## src/rtl/clock_route_pkg.sv

```systemverilog
// Purpose: shared types and defaults for the clock-route path-select sequencer.
// Latency: n/a (types and constants only).
// Backpressure: n/a.
package clock_route_pkg;

    // Path encoding shared by the request port and the committed-path output.
    typedef enum logic [1:0] {
        PATH_OFF = 2'b00,
        PATH0    = 2'b01,
        PATH1    = 2'b10,
        PATH_ILL = 2'b11
    } route_path_e;

    typedef enum logic [1:0] {
        ST_STABLE = 2'b00,
        ST_DEAD   = 2'b01,
        ST_SETTLE = 2'b10
    } route_sel_state_e;

    localparam int ROUTE_DEAD_CYCLES_DFLT   = 4;
    localparam int ROUTE_SETTLE_CYCLES_DFLT = 2;

    function automatic int route_max(input int a, input int b);
        return (a > b) ? a : b;
    endfunction

endpackage

```

## src/rtl/clock_route_dwell_counter.sv

```systemverilog
// Purpose: down-counter timing the dead and settle phases of a path switch.
// Latency: load takes effect at the next edge; zero_o reflects the registered count.
// Backpressure: none; counts down to 0 and holds there until reloaded.
//
// Ports: clock, reset (sync, active-high), load_i (load strobe),
//        load_val_i (count to load), zero_o (count is 0).
module clock_route_dwell_counter #(
    parameter int CNT_W = 3
) (
    input  logic             clock,
    input  logic             reset,
    input  logic             load_i,
    input  logic [CNT_W-1:0] load_val_i,
    output logic             zero_o
);

    logic [CNT_W-1:0] cnt_q;

    always_ff @(posedge clock) begin
        if (reset) begin
            cnt_q <= '0;
        end else if (load_i) begin
            cnt_q <= load_val_i;
        end else if (cnt_q != '0) begin
            cnt_q <= cnt_q - CNT_W'(1);
        end
    end

    assign zero_o = (cnt_q == '0);

endmodule

```

## src/rtl/clock_route_path_sel_ctrl.sv

```systemverilog
// Purpose: break-before-make sequencer for the two clock-route gate enables.
// Latency: path change done after DEAD+SETTLE cycles, to-off after DEAD, same/illegal after 1.
// Backpressure: sel_req_ready low while a switch is in flight or in reset; no request queue.
//
// Ports: clock, reset (sync, active-high); sel_req_valid/sel_req_path/sel_req_ready
//        request handshake; control_path_enable0/1 registered gate enables;
//        active_path committed path; switch_busy, switch_done, sel_err status.
module clock_route_path_sel_ctrl
    import clock_route_pkg::*;
#(
    parameter int DEAD_CYCLES   = ROUTE_DEAD_CYCLES_DFLT,
    parameter int SETTLE_CYCLES = ROUTE_SETTLE_CYCLES_DFLT
) (
    input  logic       clock,
    input  logic       reset,
    input  logic       sel_req_valid,
    input  logic [1:0] sel_req_path,
    output logic       sel_req_ready,
    output logic       control_path_enable0,
    output logic       control_path_enable1,
    output logic [1:0] active_path,
    output logic       switch_busy,
    output logic       switch_done,
    output logic       sel_err
);

    localparam int CNT_W = $clog2(route_max(DEAD_CYCLES, SETTLE_CYCLES) + 1);
    localparam logic [CNT_W-1:0] DEAD_LOAD   = CNT_W'(DEAD_CYCLES - 1);
    localparam logic [CNT_W-1:0] SETTLE_LOAD = CNT_W'(SETTLE_CYCLES - 1);

    route_sel_state_e state_q, state_d;
    route_path_e      tgt_q, tgt_d;
    route_path_e      act_q, act_d;
    route_path_e      req_path;
    logic             en0_q, en0_d;
    logic             en1_q, en1_d;
    logic             done_q, done_d;
    logic             err_q, err_d;
    logic             done_pend_q, done_pend_d;
    logic             err_pend_q, err_pend_d;
    logic             accept;
    logic             cnt_load;
    logic [CNT_W-1:0] cnt_load_val;
    logic             cnt_zero;

    assign req_path      = route_path_e'(sel_req_path);
    assign sel_req_ready = (state_q == ST_STABLE) && !reset;
    assign accept        = sel_req_valid && sel_req_ready;

    clock_route_dwell_counter #(
        .CNT_W (CNT_W)
    ) u_dwell (
        .clock      (clock),
        .reset      (reset),
        .load_i     (cnt_load),
        .load_val_i (cnt_load_val),
        .zero_o     (cnt_zero)
    );

    always_comb begin
        state_d      = state_q;
        tgt_d        = tgt_q;
        act_d        = act_q;
        // Same-target and illegal requests report one cycle after they are
        // accepted, so their pulses pass through a pending stage first.
        done_d       = done_pend_q;
        err_d        = err_pend_q;
        done_pend_d  = 1'b0;
        err_pend_d   = 1'b0;
        cnt_load     = 1'b0;
        cnt_load_val = DEAD_LOAD;

        case (state_q)
            ST_STABLE: begin
                if (accept) begin
                    if (req_path == PATH_ILL) begin
                        err_pend_d = 1'b1;
                    end else if (req_path == act_q) begin
                        done_pend_d = 1'b1;
                    end else begin
                        tgt_d    = req_path;
                        act_d    = PATH_OFF;
                        cnt_load = 1'b1;
                        state_d  = ST_DEAD;
                    end
                end
            end
            ST_DEAD: begin
                if (cnt_zero) begin
                    if (tgt_q == PATH_OFF) begin
                        done_d  = 1'b1;
                        state_d = ST_STABLE;
                    end else begin
                        cnt_load     = 1'b1;
                        cnt_load_val = SETTLE_LOAD;
                        state_d      = ST_SETTLE;
                    end
                end
            end
            ST_SETTLE: begin
                if (cnt_zero) begin
                    act_d   = tgt_q;
                    done_d  = 1'b1;
                    state_d = ST_STABLE;
                end
            end
            default: begin
                state_d = ST_STABLE;
            end
        endcase

        // Enables follow the next state and target only; the dead phase forces
        // both low, and a single target value can never select both gates.
        en0_d = (state_d != ST_DEAD) && (tgt_d == PATH0);
        en1_d = (state_d != ST_DEAD) && (tgt_d == PATH1);
    end

    always_ff @(posedge clock) begin
        if (reset) begin
            state_q     <= ST_STABLE;
            tgt_q       <= PATH_OFF;
            act_q       <= PATH_OFF;
            en0_q       <= 1'b0;
            en1_q       <= 1'b0;
            done_q      <= 1'b0;
            err_q       <= 1'b0;
            done_pend_q <= 1'b0;
            err_pend_q  <= 1'b0;
        end else begin
            state_q     <= state_d;
            tgt_q       <= tgt_d;
            act_q       <= act_d;
            en0_q       <= en0_d;
            en1_q       <= en1_d;
            done_q      <= done_d;
            err_q       <= err_d;
            done_pend_q <= done_pend_d;
            err_pend_q  <= err_pend_d;
        end
    end

    assign control_path_enable0 = en0_q;
    assign control_path_enable1 = en1_q;
    assign active_path          = act_q;
    assign switch_busy          = (state_q != ST_STABLE);
    assign switch_done          = done_q;
    assign sel_err              = err_q;

endmodule
```

## config.mk

```make
export PLATFORM = ihp-sg13g2
export DESIGN_NAME = clock_route_path_sel_ctrl
export DESIGN_NICKNAME = d
export VERILOG_FILES = /design/src/rtl/clock_route_pkg.sv /design/src/rtl/clock_route_dwell_counter.sv /design/src/rtl/clock_route_path_sel_ctrl.sv
export SDC_FILE = /design/constraint.sdc
export NUM_CORES = 1
export LEC_CHECK = 0
export BUFFER_PORTS_ARGS = -buffer_cell sg13g2_buf_2
export CORE_AREA = 18 18 81 84
export CTS_CLUSTER_SIZE = 4
export DETAILED_ROUTE_END_ITERATION = 8
export DIE_AREA = 0 0 99 102
export PLACE_DENSITY_LB_ADDON = 0.08
export REMOVE_ABC_BUFFERS = 1
export SYNTH_ARGS = -nofsm -noshare
export SYNTH_HDL_FRONTEND = slang
export SYNTH_SLANG_ARGS = --single-unit
```

## constraint.sdc

```tcl
create_clock -name clock -period 0.81 [get_ports clock]
set_input_delay 0.0405 -clock clock [delete_from_list [all_inputs] [get_ports clock]]
set_output_delay 0.0405 -clock clock [all_outputs]
set_load 0.02 [all_outputs]
```

==> flow_summary.yaml, run 1 <==
outcome:
  outcome: "finished with violations"
  violations: "negative setup slack"
sta:
  setup_ws_ns: -0.109
  whs_ns: 0.0545
  slew_headroom_pct: 92.4
  drv_slew: 0
  hold_viol: 0
  tightestPinTransition_ns: 0.190
  drv_fanout: 0
  rsz0062_at_grt: "true"
  fin_crit_sh_pct: 113
  clock_skew_ns: 0.00502
  max_freq_ghz: 1.09
  finalCriticalPeriod_ns: 0.919
  setup_violations: 10
die:
  die_h_um: 102
  start_util_pct: 32.5
  io-pin-count: 13
  fp-row-count: 17
  core_area_um2: 4010
  dieArea_um2: 10100
  nWellTaps: 0
  die_x_um: 99
route:
  vias: 667
  wirelength_um: 2520
  drt_iter0_markers: 21
  drtAntennaViolNets: 0
  wl_per_cell_um: 18.5
  vias_per_cell: 4.90
  drc: 0
  drtPass1Iterations: 5
global_route:
  grt_first_pass_wirelength_um: 3990
  grt_overflow: 0
  antenna_found_initial: 0
  grt_max_degree: 9
  grt_pass1_vias: 654
  grt_usage_pct: 3.84
clock_tree:
  cts_made_buffers: 5
  cts.sinks: 15
  clockBufferDepth: 2
  cts_root_buffer: "buf_2"
  cts_tree: "done"
  cts.clk_slew.worst_paths_ns: 0.05
  htreeDepth: 2
  clkLatencyLatePin_ns: 0.18
critical_path:
  critPathLaunchType: "flop"
  critPathBufInv: 3
  cp.required_ns: 0.87
  crit_family: "buffers and inverters"
  crit_path_end_kind: "flop"
  cpPeakStageDelay_ns: 0.20
  crit_slowest_cell: "dfrbpq_2"
  crit_type: "reg -> reg"
  crit_fanout: 7
  critPathArrivalTime_ns: 0.98
  cp_cell_sequence: "nand2b_1 -> a21oi_2 -> o21ai_1 -> buf_4 -> buf_4 -> buf_8 -> a21oi_2"
logic_synthesis:
  ys_seq_area_share_pct: 56.4
  yosys_warnings: 1
  synth_flop_cell: "dfrbpq_1"
  synth_area_leaders: "dfrbpq_1 (56%), a21oi_1 (7.0%), nor3_1 (3.5%)"
  postSynthCellCount: 75
  synth_top_area_cell: "dfrbpq_1"
  synthTopCellsByCount: "dfrbpq_1 (15), a21oi_1 (10), inv_1 (7)"
  synth_area_um2: 1300
  postSynthAreaPerCell_um2: 17.4
  synth-seq-cells: 15
  synth.distinct_cells: 23
  synth_top_area_share_pct: 56.4
  yosysMostFrequentCell: "dfrbpq_1"
hold_path:
  hp-class: "in -> reg"
cells_and_area:
  syn_to_final_growth_pct: 46.5
  finalInstanceArea_um2: 1910
  drive_gt1_share_pct: 33.8
  final_cells: 136
  fill_cells: 260
  antenna_cells: 0
  fin_nets: 142
power:
  switching_share_pct: 16.1
  powerDensity_nw_per_um2: 759
  clkPwrFrac_pct: 19.8
  p_sw_w: 0.000234
  pwr-share-comb_pct: 9.2
  intPower_w: 0.00122
  peakVddDrop_mv: 4.97
  leakagePower_nw: 138
  pwr-share-seq_pct: 71.0
placement:
  place_congestion: 0.479
  placed_area_um2: 1670
  io_buffers: 12
  dp_hpwl_um: 1930
  dp.cells: 123
job:
  maxCapViolations: 0
## layer usage
metal | track usage, % | wire (um) | part of all wire, % | vias up
Metal1 | - | - | - | 371
Metal3 | 5.83 | 1050 | 42 | 18
Metal4 | 0 | 90 | 3.6 | 0
Metal5 | 0 | 0 | 0 | -
Metal2 | 9.92 | 1380 | 55 | 278
## state kept, by name, summed over array words and instances (netlist names)
name	cells
done_pend_q	1
switch_done	1
u_dwell.cnt_q	3
control_path_enable0	1
err_d	1
tgt_q	2
active_path	2
control_path_enable1	1
sel_err	1
state_q	2
## cells by family after synthesis
family                 count (synthesis)  share of synthesized area (%)
AO/OA/AOI/OAI                         14                           10.0
XOR/XNOR                               1                           1.11
buffers and inverters                  9                           4.60
flip-flops                            15                           56.4
multiplexers                           2                           2.79
other                                  1                          0.557
AND/OR/NAND/NOR                       33                           24.5
## layout make-up
cell class,count,area (um^2),share of cell area [%]
sequential,15,746,39.1
multi-input combinational,50,562,29.5
timing repair buffer,43,401,21.0
tie,15,109,5.70
clock buffer,5,45.4,2.38
inverter,7,39.9,2.09
clock inverter,1,5.44,0.285
## cell usage in the layout (no fill, tap or decap)
cell type and count:
nor4_1 1, nor3_2 3, nand3_1 4, mux2_1 2
nor2b_1 2, nor4_2 1, xor2_1 1, inv_1 7
buf_1 24, nand2_1 3, buf_4 2, inv_2 1
nand2_2 1, a21oi_2 6, nor3_1 4, dfrbpq_2 6
nor2_2 2, a21oi_1 4, nand3b_1 2, and2_2 1
nor2_1 2, nand2b_1 4, buf_2 19, and3_1 1
o21ai_1 3, a21o_1 1, nor2b_2 1, dfrbpq_1 9
tiehi 15, buf_8 3, or2_1 1
## worst paths after layout
kind	from	end	slack (ns)	cells past startpoint
min reg2reg	err_d$_SDFF_PP0_	sel_err$_SDFF_PP0_	0.26	1
max	active_path[0]$_SDFFE_PP0P_	state_q[0]$_SDFF_PP0_	-0.11	7
min	sel_req_path[0]	err_d$_SDFF_PP0_	0.05	2
max reg2reg	active_path[0]$_SDFFE_PP0P_	state_q[0]$_SDFF_PP0_	-0.11	7
## repair_timing
action / in CTS / in global routing
gates resized for setup: 13 / 13
pin swaps: 10 / 5
gates cloned: 0 / 0
setup buffers: 5 / 3
setup endpoints to repair: 12 / 15
hold buffers: 0 / 0
## per-stage QoR
stage | utilization, % | total power (W) | setup TNS [ns] | setup WS [ns]
2_1_floorplan | - | 0.00109 | -2.12 | -0.286
3_3_place_gp | 41.6 | 0.00114 | -0.766 | -0.113
3_5_place_dp | 41.6 | 0.00114 | -0.921 | -0.106
4_1_cts | 44.9 | 0.00144 | -0.769 | -0.106
5_1_grt | 47.6 | 0.00152 | -1.62 | -0.181
6_report | 47.6 | 0.00145 | -0.877 | -0.109
## power groups by stage
stage | combinational (W) | clock [W] | sequential [W]
final | 0.000134 | 0.000287 | 0.00103
after global routing | 0.000148 | 0.000341 | 0.00103
after CTS | 0.000112 | 0.000301 | 0.00103
after detailed placement | 0.000101 | 0 | 0.00104
after global placement | 0.000101 | 0 | 0.00104
after floorplan | 0.0000494 | 0 | 0.00104
(Power assumes the default switching activity.)
==> inputs of run 2 (changes only) <==
CTS_CLUSTER_SIZE = unset   (was 4)
SYNTH_HIERARCHICAL = 1   (was unset)
==> flow_summary.yaml, run 2 <==
logic_synthesis:
  synth.distinct_cells: 23
  synth_area_um2: 1400
  yosys_warnings: 4
  postSynthCellCount: 87
  postSynthAreaPerCell_um2: 16.0
  synthTopCellsByCount: "dfrbpq_1 (15), a21oi_1 (9), nand2_1 (9)"
  yosysMostFrequentCell: "dfrbpq_1"
  synth_area_leaders: "dfrbpq_1 (53%), a21oi_1 (5.9%), nor2b_1 (5.2%)"
  synth_top_area_share_pct: 52.7
  synth-seq-cells: 15
  ys_seq_area_share_pct: 52.7
  synth_flop_cell: "dfrbpq_1"
  synth_top_area_cell: "dfrbpq_1"
power:
  finalPower_w: 0.00149
  powerDensity_nw_per_um2: 735
  peakVddDrop_mv: 3.73
  leakagePower_nw: 131
sta:
  tightestPinTransition_ns: 0.251
  whs_ns: 0.125
  drv_fanout: 0
  clock_skew_ns: 0.00863
  finalCriticalPeriod_ns: 1.06
  setup_ws_ns: -0.249
  slew_headroom_pct: 90.0
  setup_violations: 12
  drv_slew: 0
  finalSetupTns_ns: -1.97
  rsz0062_at_grt: "true"
  fin_crit_sh_pct: 131
  max_freq_ghz: 0.945
  hold_viol: 0
critical_path:
  crit_fanout: 4
  critPathArrivalTime_ns: 1.12
  critPathLaunchType: "flop"
  crit_type: "reg -> reg"
  crit_path_end_kind: "flop"
  cp.required_ns: 0.87
cells_and_area:
  fin_nets: 162
  layout_common_cells: "buf_1 (29), buf_2 (24), tiehi (16)"
  final_common_cell: "buf_1"
  drive_gt1_share_pct: 26.9
  regMostFlops: "u_dwell/cnt_q"
  antenna_cells: 0
  syn_to_final_growth_pct: 45.4
  largest_reg_flops: 3
die:
  io-pin-count: 13
  die_x_um: 99
  core_area_um2: 4010
  die_h_um: 102
  dieArea_um2: 10100
  start_util_pct: 34.8
  fp-row-count: 17
  nWellTaps: 0
global_route:
  grt_first_pass_wirelength_um: 4540
  antenna_found_initial: 0
  grt_usage_pct: 4.19
  grt_max_degree: 9
  grt_overflow: 0
  grt_pass1_vias: 787
route:
  drt_iter0_markers: 10
  metal2Wirelength_um: 1570
  drtAntennaViolNets: 0
  dr_wl_metal3_um: 1110
  vias_per_cell: 4.87
  wirelength_um: 2720
  wl_per_cell_um: 17.5
  vias: 760
  drc: 0
  routed.top_layer: "Metal4"
  wl_metal4_um: 42
  drtPass1Iterations: 4
outcome:
  outcome: "finished with violations"
  violations: "negative setup slack"
clock_tree:
  cts_tree: "done"
  clockBufferDepth: 2
  clkLatencyLatePin_ns: 0.18
  cts.sinks: 15
  cts.clk_slew.worst_paths_ns: 0.05
  cts_made_buffers: 5
  cts_root_buffer: "buf_2"
  htreeDepth: 2
hold_path:
  hp-class: "in -> reg"
job:
  maxCapViolations: 0
placement:
  io_buffers: 12
  place_congestion: 0.449
  dp_hpwl_um: 2120
  post-place-ws_ns: -0.209
[run 2: changes by cell type after synthesis, moves of 3 or more]
cell,delta
nor2b_1,+5
nor2_1,+3
o21ai_1,+3
nand2_1,+5
nand3_1,+3
[run 2: metal layers]
metal,vias to the layer above,global-route usage (%)
Metal2,322,10.7
Metal1,428,-
Metal5,-,0
Metal4,0,0
Metal3,10,6.50
[run 2: critical path, cell delays in order, from the launching register on]
cell and delay, ns:
dfrbpq_1 0.19, nor3_2 0.14, buf_1 0.11, nand2_2 0.05
a21o_1 0.14, buf_2 0.09, mux2_1 0.13, nor2b_1 0.08
[run 2: what timing repair did]
action / 4_1_cts / 5_1_grt
setup endpoints to repair: 12 / 15
setup buffers: 5 / 3
hold buffers: 0 / 0
resized for setup: 15 / 10
pin swaps: 15 / 4
[run 2: kinds of logic after synthesis]
logic type | share of synthesized area, %
AOI/OAI and AO/OA | 13.5
buffers and inverters | 3.51
DFF | 52.7
muxes | 1.30
other | 1.56
and+or+nand+nor | 27.4
[run 2: per-stage QoR]
stage,cell area (um^2),cells,utilization [%]
after floorplan,1480,99,-
after global placement,1830,144,45.6
after detailed placement,1830,144,45.6
after CTS,1960,155,49.0
after global routing,2030,156,50.6
final,2030,156,50.6
[run 2: worst paths after layout]
check / depth (start not counted) / endpoint / slack [ns] / start
worst max register to register: 7 / tgt_q[0]$_SDFF_PP0_ / -0.25 / state_q[0]$_SDFF_PP0_
worst min-delay path: 4 / done_pend_q$_SDFF_PP0_ / 0.12 / sel_req_valid
worst max-delay path: 7 / tgt_q[0]$_SDFF_PP0_ / -0.25 / state_q[0]$_SDFF_PP0_
worst min register to register: 1 / sel_err$_SDFF_PP0_ / 0.28 / err_d$_SDFF_PP0_
[run 2: area by class of cell]
cell class	instances	area (um^2)
Fill cell	253	1980
Sequential cell	15	740
Multi-Input combinational cell	62	633
Timing Repair Buffer	51	454
Tie cell	17	123
Clock buffer	5	45.4
Inverter	5	27.2
Clock inverter	1	5.44
[run 2: report_power, final]
| group | total, W | internal (W) | switching, W |
|---|---|---|---|
| Combinational | 0.000161 | 0.0000772 | 0.0000838 |
| Sequential | 0.00103 | 0.00102 | 0.00000619 |
| Clock | 0.000299 | 0.000126 | 0.000173 |
| Total | 0.00149 | 0.00123 | 0.000263 |
==> inputs of run 3 (changes only) <==
SYNTH_HIERARCHICAL = unset   (was 1)
clock period = 1.2 ns   (was 0.81 ns; I/O delays follow)
==> flow_summary.yaml, run 3 (synthesis gave the netlist of run 1 again) <==
sta:
  fin_crit_sh_pct: 92.3
  tightestPinTransition_ns: 0.236
  rsz0062_at_grt: "false"
  finalCriticalPeriod_ns: 1.11
  finalSetupTns_ns: 0
  drv_fanout: 0
  slew_headroom_pct: 90.6
  clock_skew_ns: 0.00432
  max_freq_ghz: 0.903
  drv_slew: 0
  hold_viol: 0
  setup_violations: 0
placement:
  io_buffers: 12
  place_congestion: 0.470
  dp_hpwl_um: 1600
route:
  wl_per_cell_um: 19.3
  vias: 552
  drtAntennaViolNets: 0
  drt_iter0_markers: 43
  drtPass1Iterations: 4
  wirelength_um: 2090
  vias_per_cell: 5.11
  drc: 0
die:
  die_h_um: 102
  die_x_um: 99
  start_util_pct: 32.5
  core_area_um2: 4010
  dieArea_um2: 10100
  nWellTaps: 0
  fp-row-count: 17
  io-pin-count: 13
cells_and_area:
  fill_cells: 270
  utilization_pct: 39.0
  syn_to_final_growth_pct: 20.2
  largest_reg_flops: 3
  fin_nets: 114
  seqCellArea_um2: 735
  drive_gt1_share_pct: 20.4
  layout_common_cells: "buf_2 (18), dfrbpq_1 (15), tiehi (15)"
  antenna_cells: 0
  final_common_cell: "buf_2"
  multi_input_area_um2: 501
  regMostFlops: "u_dwell.cnt_q"
critical_path:
  r2r_end: "tgt_q[0]$_SDFF_PP0_"
  reg2reg_from: "active_path[1]$_SDFFE_PP0P_"
  crit_fanout: 6
  crit_path_end_kind: "flop"
  cp-startpoint: "active_path[1]$_SDFFE_PP0P_"
  critPathLaunchType: "flop"
  critPathArrivalTime_ns: 1.17
  ff2ff_path_depth: 6
  r2r_slack_ns: 0.09
  cp.required_ns: 1.27
  crit_type: "reg -> reg"
  cp-endpoint: "tgt_q[0]$_SDFF_PP0_"
clock_tree:
  cts.clk_slew.worst_paths_ns: 0.05
  cts.sinks: 15
  htreeDepth: 2
  clkLatencyLatePin_ns: 0.19
  cts_made_buffers: 5
  cts_tree: "done"
  cts_root_buffer: "buf_2"
  hold_buffers: 0
  clockBufferDepth: 2
global_route:
  grt_first_pass_wirelength_um: 3460
  antenna_found_initial: 0
  use_metal4_pct: 0
  busiest_layer: "Metal2"
  grt_overflow: 0
  grt_max_degree: 8
  grt_util_metal3_pct: 5.65
  use_metal2_pct: 8.04
  grt_pass1_vias: 575
  grt_usage_pct: 3.37
job:
  maxCapViolations: 0
power:
  peakVddDrop_mv: 2.67
  powerDensity_nw_per_um2: 605
  leakagePower_nw: 155
outcome:
  outcome: "finished clean"
hold_path:
  hp-class: "in -> reg"
-- run 3: worst min path at each step --
stage	from	end	slack, ns	cells past startpoint
after detailed placement	reset	sel_err$_SDFF_PP0_	0.25	2
final	reset	sel_err$_SDFF_PP0_	0.05	2
after global placement	reset	sel_err$_SDFF_PP0_	0.25	2
after CTS	reset	sel_err$_SDFF_PP0_	0.04	2
after global routing	reset	sel_err$_SDFF_PP0_	0.03	2
after floorplan	reset	active_path[0]$_SDFFE_PP0P_	0.11	1
-- run 3: worst max-delay path: stages, from the launching register on --
cell	delay (ns)
dfrbpq_1	0.24
nand2b_1	0.10
a21oi_1	0.09
o21ai_1	0.21
buf_2	0.15
mux2_1	0.17
nor2_2	0.04
-- run 3: power breakdown --
group          switching (W)  internal, W   total, W
Sequential        0.00000580     0.000688   0.000694
Combinational      0.0000327    0.0000241  0.0000568
Clock               0.000113    0.0000847   0.000198
Total               0.000151     0.000796   0.000948
-- run 3: final cells by class --
class | count | area share [%]
Clock buffer | 5 | 2.90
Clock inverter | 1 | 0.348
Inverter | 7 | 2.43
Multi-Input combinational cell | 50 | 32.0
Sequential cell | 15 | 46.9
Tie cell | 15 | 6.95
Timing Repair Buffer | 15 | 8.46
-- run 3: what timing repair did --
item                       4_1_cts  5_1_grt
setup buffers                    0        1
gates resized for setup          0        0
setup endpoints to repair        0        3
-- run 3: metrics by stage --
stage	cell area, um^2	setup WS [ns]	cells	hold WS (ns)	total power [W]
after floorplan	1380	0.104	87	0.113	0.000737
after global placement	1510	0.155	101	0.247	0.000759
after detailed placement	1510	0.0764	101	0.245	0.000759
after CTS	1560	0.0610	107	0.0402	0.000958
after global routing	1570	0.0384	108	0.0335	0.000989
final	1570	0.0928	108	0.0458	0.000948
-- run 3: metal layers --
metal | wire (um) | part of all wire, %
Metal2 | 1120 | 54
Metal3 | 954 | 46
Metal4 | 13 | 0.62
Metal5 | 0 | 0
